`config.mk`:
```
export PLATFORM = ihp-sg13g2
export DESIGN_NAME = adc_spi_responder
export DESIGN_NICKNAME = d
export VERILOG_FILES = /design/src/rtl/adc_spi_pkg.sv /design/src/rtl/spi_pin_sync.sv /design/src/rtl/adc_spi_responder.sv
export SDC_FILE = /design/constraint.sdc
export NUM_CORES = 1
export LEC_CHECK = 0
export BUFFER_PORTS_ARGS = -buffer_cell sg13g2_buf_2
export CORE_MARGIN = 20
export CORE_UTILIZATION = 60
export DETAILED_ROUTE_END_ITERATION = 16
export PLACE_DENSITY = 0.95
export RECOVER_POWER = 100
export SLEW_MARGIN = 40
export SYNTH_ARGS = -nofsm -noshare
export SYNTH_HDL_FRONTEND = slang
export SYNTH_SLANG_ARGS = --single-unit
```
`constraint.sdc`:
```
create_clock -name i_Clk -period 1.87 [get_ports i_Clk]
set_input_delay 0 -clock i_Clk [delete_from_list [all_inputs] [get_ports i_Clk]]
set_output_delay 0 -clock i_Clk [all_outputs]
set_load 0.005 [all_outputs]
```
`src/rtl/adc_spi_pkg.sv`:
```
// Shared constants, state type and frame-building helper for the ADC SPI responder.
package adc_spi_pkg;

  localparam int FRAME_BITS  = 16;
  localparam int LEAD_ZEROS  = 3;
  localparam int DATA_BITS   = 8;
  localparam int TRAIL_ZEROS = 5;
  localparam int CNT_W       = 5;

  typedef enum logic [1:0] {
    IDLE,
    ACTIVE,
    DONE
  } state_t;

  // Place the sample between the leading and trailing zero padding of a frame.
  function automatic logic [FRAME_BITS-1:0] build_tx_word(input logic [DATA_BITS-1:0] sample);
    return {{LEAD_ZEROS{1'b0}}, sample, {TRAIL_ZEROS{1'b0}}};
  endfunction

endpackage

```
`src/rtl/spi_pin_sync.sv`:
```
// Multi-flop synchronizer for one SPI pin with an optional rise/fall detector.
// Edges are suppressed until the chain holds genuine pin samples, so a pin that
// already sits away from its reset value after reset does not look like an edge.
module spi_pin_sync #(
  parameter int   STAGES    = 2,
  parameter logic RESET_VAL = 1'b1,
  parameter bit   EDGE_EN   = 1'b1
) (
  input  logic i_Clk,
  input  logic i_Rst_L,
  input  logic i_Pin,
  output logic o_Level,
  output logic o_Rise,
  output logic o_Fall
);

  logic [STAGES-1:0] sync_q;

  // Shift the raw pin through the synchronizer chain.
  always_ff @(posedge i_Clk or negedge i_Rst_L) begin
    if (!i_Rst_L) begin
      sync_q <= {STAGES{RESET_VAL}};
    end else begin
      sync_q <= {sync_q[STAGES-2:0], i_Pin};
    end
  end

  assign o_Level = sync_q[STAGES-1];

  generate
    if (EDGE_EN) begin : g_edge
      logic            prev_q;
      logic [STAGES:0] fill_q;
      logic            edges_ok;

      // Remember the previous synced level and track when the chain has filled.
      always_ff @(posedge i_Clk or negedge i_Rst_L) begin
        if (!i_Rst_L) begin
          prev_q <= RESET_VAL;
          fill_q <= '0;
        end else begin
          prev_q <= o_Level;
          fill_q <= {fill_q[STAGES-1:0], 1'b1};
        end
      end

      assign edges_ok = fill_q[STAGES];
      assign o_Rise   = edges_ok &  o_Level & ~prev_q;
      assign o_Fall   = edges_ok & ~o_Level &  prev_q;
    end else begin : g_no_edge
      assign o_Rise = 1'b0;
      assign o_Fall = 1'b0;
    end
  endgenerate

endmodule

```
`src/rtl/adc_spi_responder.sv`:
```
// SPI Mode 3 responder emulating an 8-bit ambient-light ADC. Serves
// {3'b000, sample, 5'b00000} MSB-first per chip-select and captures the
// 16 MOSI bits of each complete frame. All logic runs on i_Clk by
// oversampling the SPI pins.
module adc_spi_responder
  import adc_spi_pkg::*;
#(
  parameter int SYNC_STAGES = 2
) (
  input  logic                  i_Clk,
  input  logic                  i_Rst_L,
  input  logic [DATA_BITS-1:0]  i_Sample,
  input  logic                  i_Sample_DV,
  input  logic                  i_SPI_Clk,
  input  logic                  i_SPI_CS_n,
  input  logic                  i_SPI_MOSI,
  output logic                  o_SPI_MISO,
  output logic                  o_SPI_MISO_En,
  output logic [FRAME_BITS-1:0] o_RX_Word,
  output logic                  o_RX_DV,
  output logic                  o_Frame_Err,
  output logic                  o_Busy
);

  logic sclk_level, sclk_rise, sclk_fall;
  logic cs_level, cs_rise, cs_fall;
  logic mosi_level, mosi_rise, mosi_fall;

  state_t                 state;
  logic [FRAME_BITS-1:0]  tx_shift;
  logic [FRAME_BITS-1:0]  rx_shift;
  logic [CNT_W-1:0]       bit_cnt;
  logic [DATA_BITS-1:0]   sample_hold;

  logic unused_sigs;

  spi_pin_sync #(
    .STAGES    (SYNC_STAGES),
    .RESET_VAL (1'b1),
    .EDGE_EN   (1'b1)
  ) u_sclk_sync (
    .i_Clk   (i_Clk),
    .i_Rst_L (i_Rst_L),
    .i_Pin   (i_SPI_Clk),
    .o_Level (sclk_level),
    .o_Rise  (sclk_rise),
    .o_Fall  (sclk_fall)
  );

  spi_pin_sync #(
    .STAGES    (SYNC_STAGES),
    .RESET_VAL (1'b1),
    .EDGE_EN   (1'b1)
  ) u_cs_sync (
    .i_Clk   (i_Clk),
    .i_Rst_L (i_Rst_L),
    .i_Pin   (i_SPI_CS_n),
    .o_Level (cs_level),
    .o_Rise  (cs_rise),
    .o_Fall  (cs_fall)
  );

  spi_pin_sync #(
    .STAGES    (SYNC_STAGES),
    .RESET_VAL (1'b0),
    .EDGE_EN   (1'b0)
  ) u_mosi_sync (
    .i_Clk   (i_Clk),
    .i_Rst_L (i_Rst_L),
    .i_Pin   (i_SPI_MOSI),
    .o_Level (mosi_level),
    .o_Rise  (mosi_rise),
    .o_Fall  (mosi_fall)
  );

  assign unused_sigs = ^{sclk_level, mosi_rise, mosi_fall};

  // Hold the most recently strobed sample until the next frame picks it up.
  always_ff @(posedge i_Clk or negedge i_Rst_L) begin
    if (!i_Rst_L) begin
      sample_hold <= '0;
    end else if (i_Sample_DV) begin
      sample_hold <= i_Sample;
    end
  end

  // Enable the MISO pad whenever the synchronized chip select is low.
  always_ff @(posedge i_Clk or negedge i_Rst_L) begin
    if (!i_Rst_L) begin
      o_SPI_MISO_En <= 1'b0;
    end else begin
      o_SPI_MISO_En <= ~cs_level;
    end
  end

  // Frame state machine: shifts data out on SCLK falls, captures on rises.
  always_ff @(posedge i_Clk or negedge i_Rst_L) begin
    if (!i_Rst_L) begin
      state       <= IDLE;
      tx_shift    <= '0;
      rx_shift    <= '0;
      bit_cnt     <= '0;
      o_SPI_MISO  <= 1'b0;
      o_RX_Word   <= '0;
      o_RX_DV     <= 1'b0;
      o_Frame_Err <= 1'b0;
      o_Busy      <= 1'b0;
    end else begin
      o_RX_DV     <= 1'b0;
      o_Frame_Err <= 1'b0;
      case (state)
        IDLE: begin
          o_SPI_MISO <= 1'b0;
          if (cs_fall) begin
            tx_shift <= build_tx_word(sample_hold);
            rx_shift <= '0;
            bit_cnt  <= '0;
            o_Busy   <= 1'b1;
            state    <= ACTIVE;
          end
        end

        ACTIVE: begin
          if (cs_rise) begin
            o_Frame_Err <= 1'b1;
            rx_shift    <= '0;
            o_SPI_MISO  <= 1'b0;
            o_Busy      <= 1'b0;
            state       <= IDLE;
          end else if (sclk_fall) begin
            o_SPI_MISO <= tx_shift[FRAME_BITS-1];
            tx_shift   <= {tx_shift[FRAME_BITS-2:0], 1'b0};
          end else if (sclk_rise) begin
            rx_shift <= {rx_shift[FRAME_BITS-2:0], mosi_level};
            bit_cnt  <= bit_cnt + CNT_W'(1);
            if (bit_cnt == CNT_W'(FRAME_BITS - 1)) begin
              o_RX_Word  <= {rx_shift[FRAME_BITS-2:0], mosi_level};
              o_RX_DV    <= 1'b1;
              o_SPI_MISO <= 1'b0;
              state      <= DONE;
            end
          end
        end

        DONE: begin
          o_SPI_MISO <= 1'b0;
          if (cs_rise) begin
            o_Busy <= 1'b0;
            state  <= IDLE;
          end
        end

        default: begin
          o_SPI_MISO <= 1'b0;
          o_Busy     <= 1'b0;
          state      <= IDLE;
        end
      endcase
    end
  end

endmodule
```
==> metrics.yaml, run 1 <==
pwr:
  pwr_density_cell_nw_per_um2: 585.0
  p_leak_nw: 185.6
  p_switching_uw: 696.5
  power_frac_clock_pct: 28.0
  power_frac_comb_pct: 9.7
  power_frac_seq_pct: 62.4
  internal_power_mw: 3.116
  p_sw_share_pct: 18.27
  vdd_drop_max_mv: 3.125
floorplan:
  core_area_um2: 8622
  row_count: 24
  dieHeight_um: 135.4
  io_pins: 35
  die_x_um: 135.4
  initial_utilization_pct: 63.30
  nWellTaps: 0
  dieArea_um2: 18330
flow_run:
  max_cap_violations: 0
clocking:
  htree_levels: 4
  cts_made_buffers: 17
  cts_resized: 0
  worstSkewPairLatency_ps: 330
  cts_tree: "done"
  clkTransAtPathRegs_ps: 30
  cts_sinks: 73
  clk_path_buf_depth: 2
  clock_tree.root_cell: "buf_4"
synth:
  yosys-top-cells-count: "dfrbpq_1 (73), mux2_1 (27), o21ai_1 (25)"
  yosysSeqAreaShare_pct: 65.53
  synth_area_um2: 5458
  synth.area.top_cells: "dfrbpq_1 (66%), mux2_1 (9.0%), o21ai_1 (4.2%)"
  synth_cell_types: 27
  synth_comb_area_leader: "simple AND/OR/NAND/NOR gates"
  avgSynthCellArea_um2: 21.40
  synth_fp_nets: 269
  synth_compound_area_share_pct: 9.208
  synth.most_common_cell: "dfrbpq_1"
  synth-seq-cells: 73
  synth_flop_cell: "dfrbpq_1"
  yosys.area.top_type: "dfrbpq_1"
  synthMuxAreaShare_pct: 8.976
  synth_top_area_share_pct: 65.53
  netlist_instances: 255
  synth_simple_gate_area_share_pct: 11.27
  synth-xor-area-share_pct: 0
  ys_warn_count: 1
critical_path:
  cp-end-kind: "flip-flop"
  crit_type: "reg -> reg"
  start_kind: "flip-flop"
  rr_worst_depth: 7
  r2r_start: "u_cs_sync.g_edge.fill_q[2]"
  r2r-end: "tx_shift[10]"
  arrival_ps: 1890
  r2r_slack_ps: 180
  crit_required_ps: 2070
  critPathMaxFanout: 8
timing:
  drv_fanout: 1
  fmax_ghz: 0.5918
  setup_viol: 0
  worst_pin_slew_ps: 527.0
  finalWorstSetupSlack_ps: 180.2
  whs_ps: 130.5
  finalCriticalPeriod_ps: 1690
  fin_skew_ps: 6.908
  hold_viol_final: 0
  slew_headroom_pct: 78.98
  rsz0062_at_grt: "no"
  slew_violations: 0
  fin_crit_sh_pct: 90.36
  finalSetupTns_ps: 0
grt:
  groute.usage.overall_pct: 8.059
  grt-ovfl-total: 0
  grt_max_degree: 17
  grt_pass1_vias: 2177
  antenna_found_initial: 0
  grt_pass1_wl_mm: 15.57
min_path:
  holdPathStages: 2
  min-delay-start: "i_SPI_MOSI"
  holdCritPathClass: "in -> reg"
  worstHoldEndpoint: "u_mosi_sync.sync_q[0]"
routing:
  ant_nets: 0
  drtPass1Iterations: 4
  via_per_inst: 6.527
  vias: 2265
  drcViolationCount: 0
  dr_wl_metal4_um: 699
  dr_wl_metal3_mm: 3.697
  wirelength_mm: 10.07
  wl_metal2_mm: 5.674
  drtIter0Drc: 220
  avgRoutedWirePerCell_um: 29.02
layout:
  n_antenna_cell: 0
  filler_cell_count: 317
  final_nets: 356
  final_core_util_pct: 75.59
  syn_to_final_growth_pct: 19.41
  multi_input_area_um2: 1597
  drive_gt1_share_pct: 8.646
  regArea_um2: 3576
placement:
  dp_hpwl_mm: 6.299
  port_buffers: 34
  post-place-ws_ps: 272.7
  gp_congestion: 0.4889
run_status:
  status: "finished, violations left"
  violations: "fanout limit"
-- power groups by stage --
| stage | combinational [mW] | clock, mW | sequential, mW |
|---|---|---|---|
| 2_1_floorplan | 0.213 | 0 | 2.37 |
| 3_3_place_gp | 0.286 | 0 | 2.39 |
| 4_1_cts | 0.349 | 1.07 | 2.37 |
| 5_1_grt | 0.395 | 1.14 | 2.39 |
| 3_5_place_dp | 0.309 | 0 | 2.39 |
| 6_report | 0.368 | 1.07 | 2.38 |
-- critical path: stages (launching register included) --
cell,delay [ps]
dfrbpq_1,200
buf_1,150
nor2b_1,150
o21ai_1,120
a221oi_1,480
buf_1,260
nor2_1,90
a21oi_1,100
-- logic make-up after synthesis --
logic type / Yosys count
DFF: 73
and+or+nand+nor: 68
AOI/OAI and AO/OA: 51
buffers and inverters: 35
muxes: 27
other: 1
-- how the worst max path moves through the flow --
stage	from	cells after the start	end	slack (ps)
floorplan	u_cs_sync.g_edge.fill_q[2]	6	o_RX_Word[1]	800
global placement	u_cs_sync.g_edge.fill_q[2]	7	tx_shift[9]	460
detailed placement	u_cs_sync.g_edge.fill_q[2]	7	tx_shift[10]	270
CTS	u_cs_sync.g_edge.fill_q[2]	7	tx_shift[10]	260
global route	u_cs_sync.g_edge.fill_q[2]	7	tx_shift[10]	100
finish	u_cs_sync.g_edge.fill_q[2]	7	tx_shift[10]	180
-- registers in the layout, summed over array words and instances (netlist names), 3 cells and up --
name	flops
bit_cnt	5
u_cs_sync.g_edge.fill_q	3
tx_shift	11
o_RX_Word	16
sample_hold	8
rx_shift	15
-- per-stage QoR --
step,cell area (um^2),total power [mW],instances
3_3_place_gp,5812,2.671,303
5_1_grt,6517,3.920,347
4_1_cts,6568,3.798,347
6_report,6517,3.813,347
2_1_floorplan,5458,2.581,255
3_5_place_dp,5812,2.698,303
-- timing repair --
item                                   CTS  global route
hold buffers                            20             0
setup buffers                            0             0
endpoints found under the hold margin   14             0
-- layout make-up --
class	count	share of cell area [%]
flip-flops and latches	73	54.87
multi-input cells	146	24.50
repair buffers	79	11.92
clock buffers	17	6.013
inverters	24	2.004
clock inverters	7	0.5846
tie cells	1	0.1114
-- metal layers --
layer / GRT usage, % / share of wire (%) / vias to the layer above
Metal1: - / - / 1110
Metal2: 24.11 / 56 / 1055
Metal4: 0.2092 / 6.9 / 0
Metal3: 9.813 / 37 / 100
Metal5: 0 / 0 / -
-- cell usage in the layout (no fill, tap or decap), drive strengths merged, types with 8 or more instances in the layout --
cell,Yosys,final
dlygate4sd3,0,20
nor2,10,10
a21o,9,9
mux2,27,27
a21oi,15,15
and2,8,8
nand3,22,22
nand2,8,8
inv,24,31
buf,11,76
dfrbpq,73,73
o21ai,25,25
No activity file was read; power rests on OpenSTA's default activity.
==> inputs of run 2 (changes only) <==
- REMOVE_ABC_BUFFERS: unset -> 1
==> run 2 against run 1 <==
Net effect:
- the flow still finishes with violations (fanout limit)
- worst setup slack gained 51 ps
- first-iteration DRC count shrank 24%
- non-clock buffer count grew 8
- critical path depth shrank 1
- flip-flop and latch count is the same
- clock power is essentially flat
- critical endpoint is now o_RX_Word[9]
==> metrics.yaml, run 2 (synthesized netlist as in run 1, its figures left out) <==
timing:
  fmax_ghz: 0.6103  # +3.1%
  fin_crit_sh_pct: 87.62  # -2.7 points
  hold_viol_final: 0  # unchanged
  worst_pin_slew_ps: 261.3  # -265.8 ps
  fin_skew_ps: 5.532  # -1.375 ps
  finalCriticalPeriod_ps: 1638  # -51.33 ps
  drv_fanout: 1  # unchanged
  rsz0062_at_grt: "no"
  finalSetupTns_ps: 0  # unchanged
  setup_viol: 0  # unchanged
  slew_violations: 0  # unchanged
  slew_headroom_pct: 89.58  # +11 points
critical_path:
  cpMostUsedCell: "buf_1"
  crit_required_ps: 2080  # about the same
  crit_type: "reg -> reg"
  critPathMaxFanout: 8  # unchanged
  critPathMaxStageDelay_ps: 280  # -200 ps
  cp-end-kind: "flip-flop"
  crit_chain: "buf_1 -> nand3b_1 -> nor3_2 -> nand2_1 -> buf_1 -> mux2_1"
  start_kind: "flip-flop"
  crit_family: "simple AND/OR/NAND/NOR gates"
  cp_slowest_cell: "nand2_1"
  rr_worst_depth: 6  # -1
  r2r_start: "u_cs_sync.g_edge.fill_q[2]"
  cp_num_buf_inv: 2  # unchanged
  r2r_slack_ps: 230  # +50 ps
  r2r-end: "o_RX_Word[9]"
  arrival_ps: 1850  # -40 ps
  setup.worst_path.start: "u_cs_sync.g_edge.fill_q[2]"
grt:
  antenna_found_initial: 0  # unchanged
  grt_max_degree: 17  # unchanged
  grt_pass1_vias: 2367  # +8.7%
  groute.usage.overall_pct: 8.578  # +0.52 points
  grt-ovfl-total: 0  # unchanged
  grt_pass1_wl_mm: 16.75  # +7.6%
clocking:
  worstSkewPairLatency_ps: 330  # about the same
  cts_sinks: 73  # unchanged
  clock_tree.root_cell: "buf_4"
  cts_tree: "done"
  clk_path_buf_depth: 2  # unchanged
  htree_levels: 4  # unchanged
  cts_resized: 0  # unchanged
  clkTransAtPathRegs_ps: 30  # about the same
  cts_made_buffers: 17  # unchanged
routing:
  via_per_inst: 6.713  # +2.8%
  drtIter0Drc: 167  # -24%
  vias: 2383  # +5.2%
  wirelength_mm: 10.90  # +8.3%
  drcViolationCount: 0  # unchanged
  avgRoutedWirePerCell_um: 30.71  # +5.8%
  drtPass1Iterations: 4  # unchanged
  ant_nets: 0  # unchanged
layout:
  final_common_cell: "dfrbpq_1"
  largest_reg_flops: 16  # unchanged
  reg.largest.list: "o_RX_Word: 16 flops, rx_shift: 15 flops, tx_shift: 11 flops"
  regMostFlops: "o_RX_Word"
  final_nets: 364  # +2.2%
  syn_to_final_growth_pct: 20.51
  mostFrequentLayoutCells: "dfrbpq_1 (73), buf_1 (56), inv_1 (31), mux2_1 (27), o21ai_1 (25)"
  n_antenna_cell: 0  # unchanged
  drive_gt1_share_pct: 8.169  # -0.48 points
floorplan:
  row_count: 24  # unchanged
  die_x_um: 135.4  # unchanged
  dieArea_um2: 18330  # unchanged
  io_pins: 35  # unchanged
  dieHeight_um: 135.4  # unchanged
  core_area_um2: 8622  # unchanged
  nWellTaps: 0  # unchanged
  initial_utilization_pct: 63.30  # unchanged
min_path:
  worstHoldEndpoint: "u_mosi_sync.sync_q[0]"
  holdCritPathClass: "in -> reg"
  holdPathStages: 2  # unchanged
  min-delay-start: "i_SPI_MOSI"
placement:
  dp_hpwl_mm: 6.595  # +4.7%
  gp_congestion: 0.4902  # +0.27%
  port_buffers: 34  # unchanged
pwr:
  fin_total_pwr_mw: 3.856  # +1.1%
  pwr_density_cell_nw_per_um2: 586.3  # +0.22%
  p_leak_nw: 180.1  # -3.0%
  vdd_drop_max_mv: 4.020  # +29%
run_status:
  violations: "fanout limit"
  status: "finished, violations left"
flow_run:
  max_cap_violations: 0  # unchanged
[run 2: metrics by stage]
step	utilization (%)	hold WS, ps	area, um^2	setup WS [ps]	instances
CTS	76.87	122.3	6628	328.6	353
detailed placement	68.10	93.23	5871	357.4	309
finish	76.28	137.3	6577	231.5	355
floorplan	-	32.23	5322	322.5	244
global placement	68.10	91.87	5871	458.2	309
global route	76.28	129.3	6577	141.2	355
[run 2: power breakdown]
part / switching, mW / total, mW / internal (mW)
clock: 0.432 / 1.09 / 0.655
sequential: 0.0770 / 2.38 / 2.30
combinational: 0.223 / 0.388 / 0.164
[run 2: worst max path at each step]
stage               endpoint  slack, ps  cells past startpoint
2_1_floorplan    tx_shift[6]        320                      4
3_3_place_gp     tx_shift[8]        460                      8
3_5_place_dp     tx_shift[8]        360                      8
4_1_cts          tx_shift[8]        330                      8
5_1_grt        o_RX_Word[12]        140                      6
6_report        o_RX_Word[9]        230                      6
[run 2: cell type report]
cell class	instances	area (um^2)
Multi-Input combinational cell	146	1600
Fill cell	317	2045
Timing Repair Buffer	87	832.8
Inverter	24	130.6
Clock inverter	7	38.10
Tie cell	1	7.258
Sequential cell	73	3576
Clock buffer	17	391.9
[run 2: routing by layer]
metal | track usage (%) | routed length, um
Metal5 | 0 | 28
Metal4 | 0.7584 | 654
Metal3 | 11.51 | 4256
Metal2 | 23.72 | 5963
[run 2: repair_timing]
| item | in CTS | in global routing |
|---|---|---|
| endpoints found under the hold margin | 17 | 0 |
| hold buffers | 20 | 0 |
| setup endpoints to repair | 0 | 1 |
| setup buffers | 0 | 2 |
==> inputs of run 3 (changes only) <==
--- a/config.mk
+++ b/config.mk
@@ -12,3 +12,2 @@
 export PLACE_DENSITY = 0.95
-export RECOVER_POWER = 100
 export REMOVE_ABC_BUFFERS = 1
==> constraint.sdc (replaced) <==
create_clock -name i_Clk -period 1.87 [get_ports i_Clk]
set_input_delay 0.374 -clock i_Clk [delete_from_list [all_inputs] [get_ports i_Clk]]
set_output_delay 0.374 -clock i_Clk [all_outputs]
set_load 0.005 [all_outputs]
==> run 3 against run 2 <==
Net effect:
- the flow still finishes with violations (fanout limit)
- flip-flop and latch count is the same
- clock skew shrank 2.6 ps
- largest cell class unchanged
- clock-buffer cell count is the same
- clock power is essentially flat
- non-clock buffer count shrank 26
- fmax grew 2.7%
- utilization shrank 3.6 points
- critical path depth is the same
- sequential share of layout area grew 2.7 points
- design area shrank 4.8%
- global-route usage shrank 1.6 points
==> metrics.yaml, run 3 (synthesized netlist as in run 1, its figures left out) <==
layout:
  final_core_util_pct: 72.64  # -3.6 points
  largest_reg_flops: 16  # unchanged
  filler_cell_count: 327  # +3.2%
  drive_gt1_share_pct: 17.63  # +9.5 points
  final_nets: 338  # -7.1%
  mostFrequentLayoutCells: "dfrbpq_1 (73), buf_2 (38), inv_1 (31), mux2_1 (27), o21ai_1 (25)"
  regMostFlops: "o_RX_Word"
  reg.largest.list: "o_RX_Word: 16 flops, rx_shift: 15 flops, tx_shift: 11 flops"
  n_antenna_cell: 0  # unchanged
  syn_to_final_growth_pct: 14.76
  final_common_cell: "dfrbpq_1"
routing:
  dr_wl_metal3_mm: 3.419  # -20%
  drcViolationCount: 0  # unchanged
  drtIter0Drc: 110  # -34%
  via_per_inst: 6.307  # -6.0%
  vias: 2075  # -13%
  dr_wl_metal4_um: 334  # -49%
  drtPass1Iterations: 4  # unchanged
  wirelength_mm: 8.838  # -19%
  wl_metal2_mm: 5.083  # -15%
  avgRoutedWirePerCell_um: 26.86  # -13%
  ant_nets: 0  # unchanged
clocking:
  clock_tree.root_cell: "buf_4"
  cts_sinks: 73  # unchanged
  worstSkewPairLatency_ps: 330  # about the same
  clkTransAtPathRegs_ps: 30  # about the same
  cts_made_buffers: 17  # unchanged
  hold_buffers: 0  # -100%
  clk_path_buf_depth: 2  # unchanged
  cts_resized: 0  # unchanged
  htree_levels: 4  # unchanged
  cts_setup_buffers: 0  # unchanged
  cts_tree: "done"
critical_path:
  cp-end-kind: "flip-flop"
  crit_type: "reg -> reg"
  arrival_ps: 1810  # -40 ps
  start_kind: "flip-flop"
  rr_worst_depth: 6  # unchanged
  crit_required_ps: 2080  # about the same
  critPathMaxFanout: 8  # unchanged
pwr:
  internal_power_mw: 3.091  # -1.0%
  p_leak_nw: 195.1  # +8.4%
  power_frac_comb_pct: 8.7  # -1.3 points
  pwr_density_cell_nw_per_um2: 599.8  # +2.3%
  p_sw_share_pct: 17.71  # -1.3 points
  p_switching_uw: 665.4  # -9.2%
  power_frac_seq_pct: 63.2  # +1.5 points
  fin_total_pwr_mw: 3.756  # -2.6%
  power_frac_clock_pct: 28.1  # about the same
  vdd_drop_max_mv: 8.309  # +110%
placement:
  port_buffers: 34  # unchanged
  dp_hpwl_mm: 6.278  # -4.8%
  post-place-ws_ps: 367.1  # +9.645 ps
  gp_congestion: 0.4888  # -0.29%
timing:
  whs_ps: 134.7  # -2.611 ps
  fin_crit_sh_pct: 85.34  # -2.3 points
  fmax_ghz: 0.6266  # +2.7%
  hold_viol_final: 0  # unchanged
  finalCriticalPeriod_ps: 1596  # -42.62 ps
  rsz0062_at_grt: "no"
  slew_headroom_pct: 81.78  # -7.8 points
  finalWorstSetupSlack_ps: 274.1  # +42.62 ps
  worst_pin_slew_ps: 456.7  # +195.5 ps
  fin_skew_ps: 2.948  # -2.584 ps
  finalSetupTns_ps: 0  # unchanged
  slew_violations: 0  # unchanged
  drv_fanout: 1  # unchanged
  setup_viol: 0  # unchanged
floorplan:
  initial_utilization_pct: 63.30  # unchanged
  io_pins: 35  # unchanged
  row_count: 24  # unchanged
  die_x_um: 135.4  # unchanged
  dieArea_um2: 18330  # unchanged
  nWellTaps: 0  # unchanged
  core_area_um2: 8622  # unchanged
  dieHeight_um: 135.4  # unchanged
grt:
  grt_max_degree: 17  # unchanged
  groute.usage.overall_pct: 7.015  # -1.6 points
  grt-ovfl-total: 0  # unchanged
  grt_pass1_wl_mm: 13.97  # -17%
  grt_pass1_vias: 2119  # -10%
  antenna_found_initial: 0  # unchanged
min_path:
  holdPathStages: 1  # -1
  holdCritPathClass: "in -> reg"
flow_run:
  max_cap_violations: 0  # unchanged
run_status:
  violations: "fanout limit"
  status: "finished, violations left"
run 3: cell count changes in the layout (fill, tap and decap cells not counted):
cell           previous run  this run
nor2_1                   10         9
nor2_2                    0         1
nand2_2                   0         1
dlygate4sd3_1            20         0
buf_2                    11        38
buf_1                    56        23
nand2_1                   8         7
run 3: cell type report:
cell class,instances,area [um^2],area share [%]
clock buffers,17,391.9,6.257
clock inverters,7,38.10,0.6083
inverters,24,130.6,2.086
multi-input cells,146,1608,25.67
flip-flops and latches,73,3576,57.10
tie cells,1,7.258,0.1159
repair buffers,61,511.7,8.169
run 3: final timing paths:
kind	startpoint	end	slack, ps
worst min register to register	u_cs_sync.g_edge.fill_q[1]	u_cs_sync.g_edge.fill_q[2]	190
min in group asynchronous	i_Rst_L	rx_shift[9]	270
worst max register to register	u_cs_sync.g_edge.fill_q[2]	tx_shift[6]	270
worst min-delay path	i_SPI_MOSI	u_mosi_sync.sync_q[0]	130
max in group asynchronous	i_Rst_L	u_cs_sync.sync_q[0]	1100
worst max-delay path	u_cs_sync.g_edge.fill_q[2]	tx_shift[6]	270
run 3: layer usage:
metal | share of wire [%] | up-vias | track usage, %
Metal2 | 58 | 936 | 19.25
Metal5 | 0 | - | 0
Metal1 | - | 1068 | -
Metal4 | 3.8 | 2 | 0.3138
Metal3 | 39 | 69 | 9.754
run 3: critical path, cell delays in order (launching register included):
cell and delay, ps:
dfrbpq_1 210, buf_1 150, nor2b_1 140, o21ai_1 120, a221oi_1 430, buf_2 240
mux2_1 180
run 3: power groups by stage:
stage / Sequential, mW / Combinational [mW] / Clock [mW]
detailed placement: 2.39 / 0.312 / 0
CTS: 2.38 / 0.322 / 1.07
global route: 2.39 / 0.359 / 1.13
finish: 2.38 / 0.325 / 1.06
global placement: 2.38 / 0.295 / 0
floorplan: 2.37 / 0.199 / 0
run 3: stage by stage:
step / instance area, um^2 / instances
after detailed placement: 5833 / 305
after floorplan: 5322 / 244
after global placement: 5833 / 305
after CTS: 6263 / 329
after global routing: 6263 / 329
final: 6263 / 329
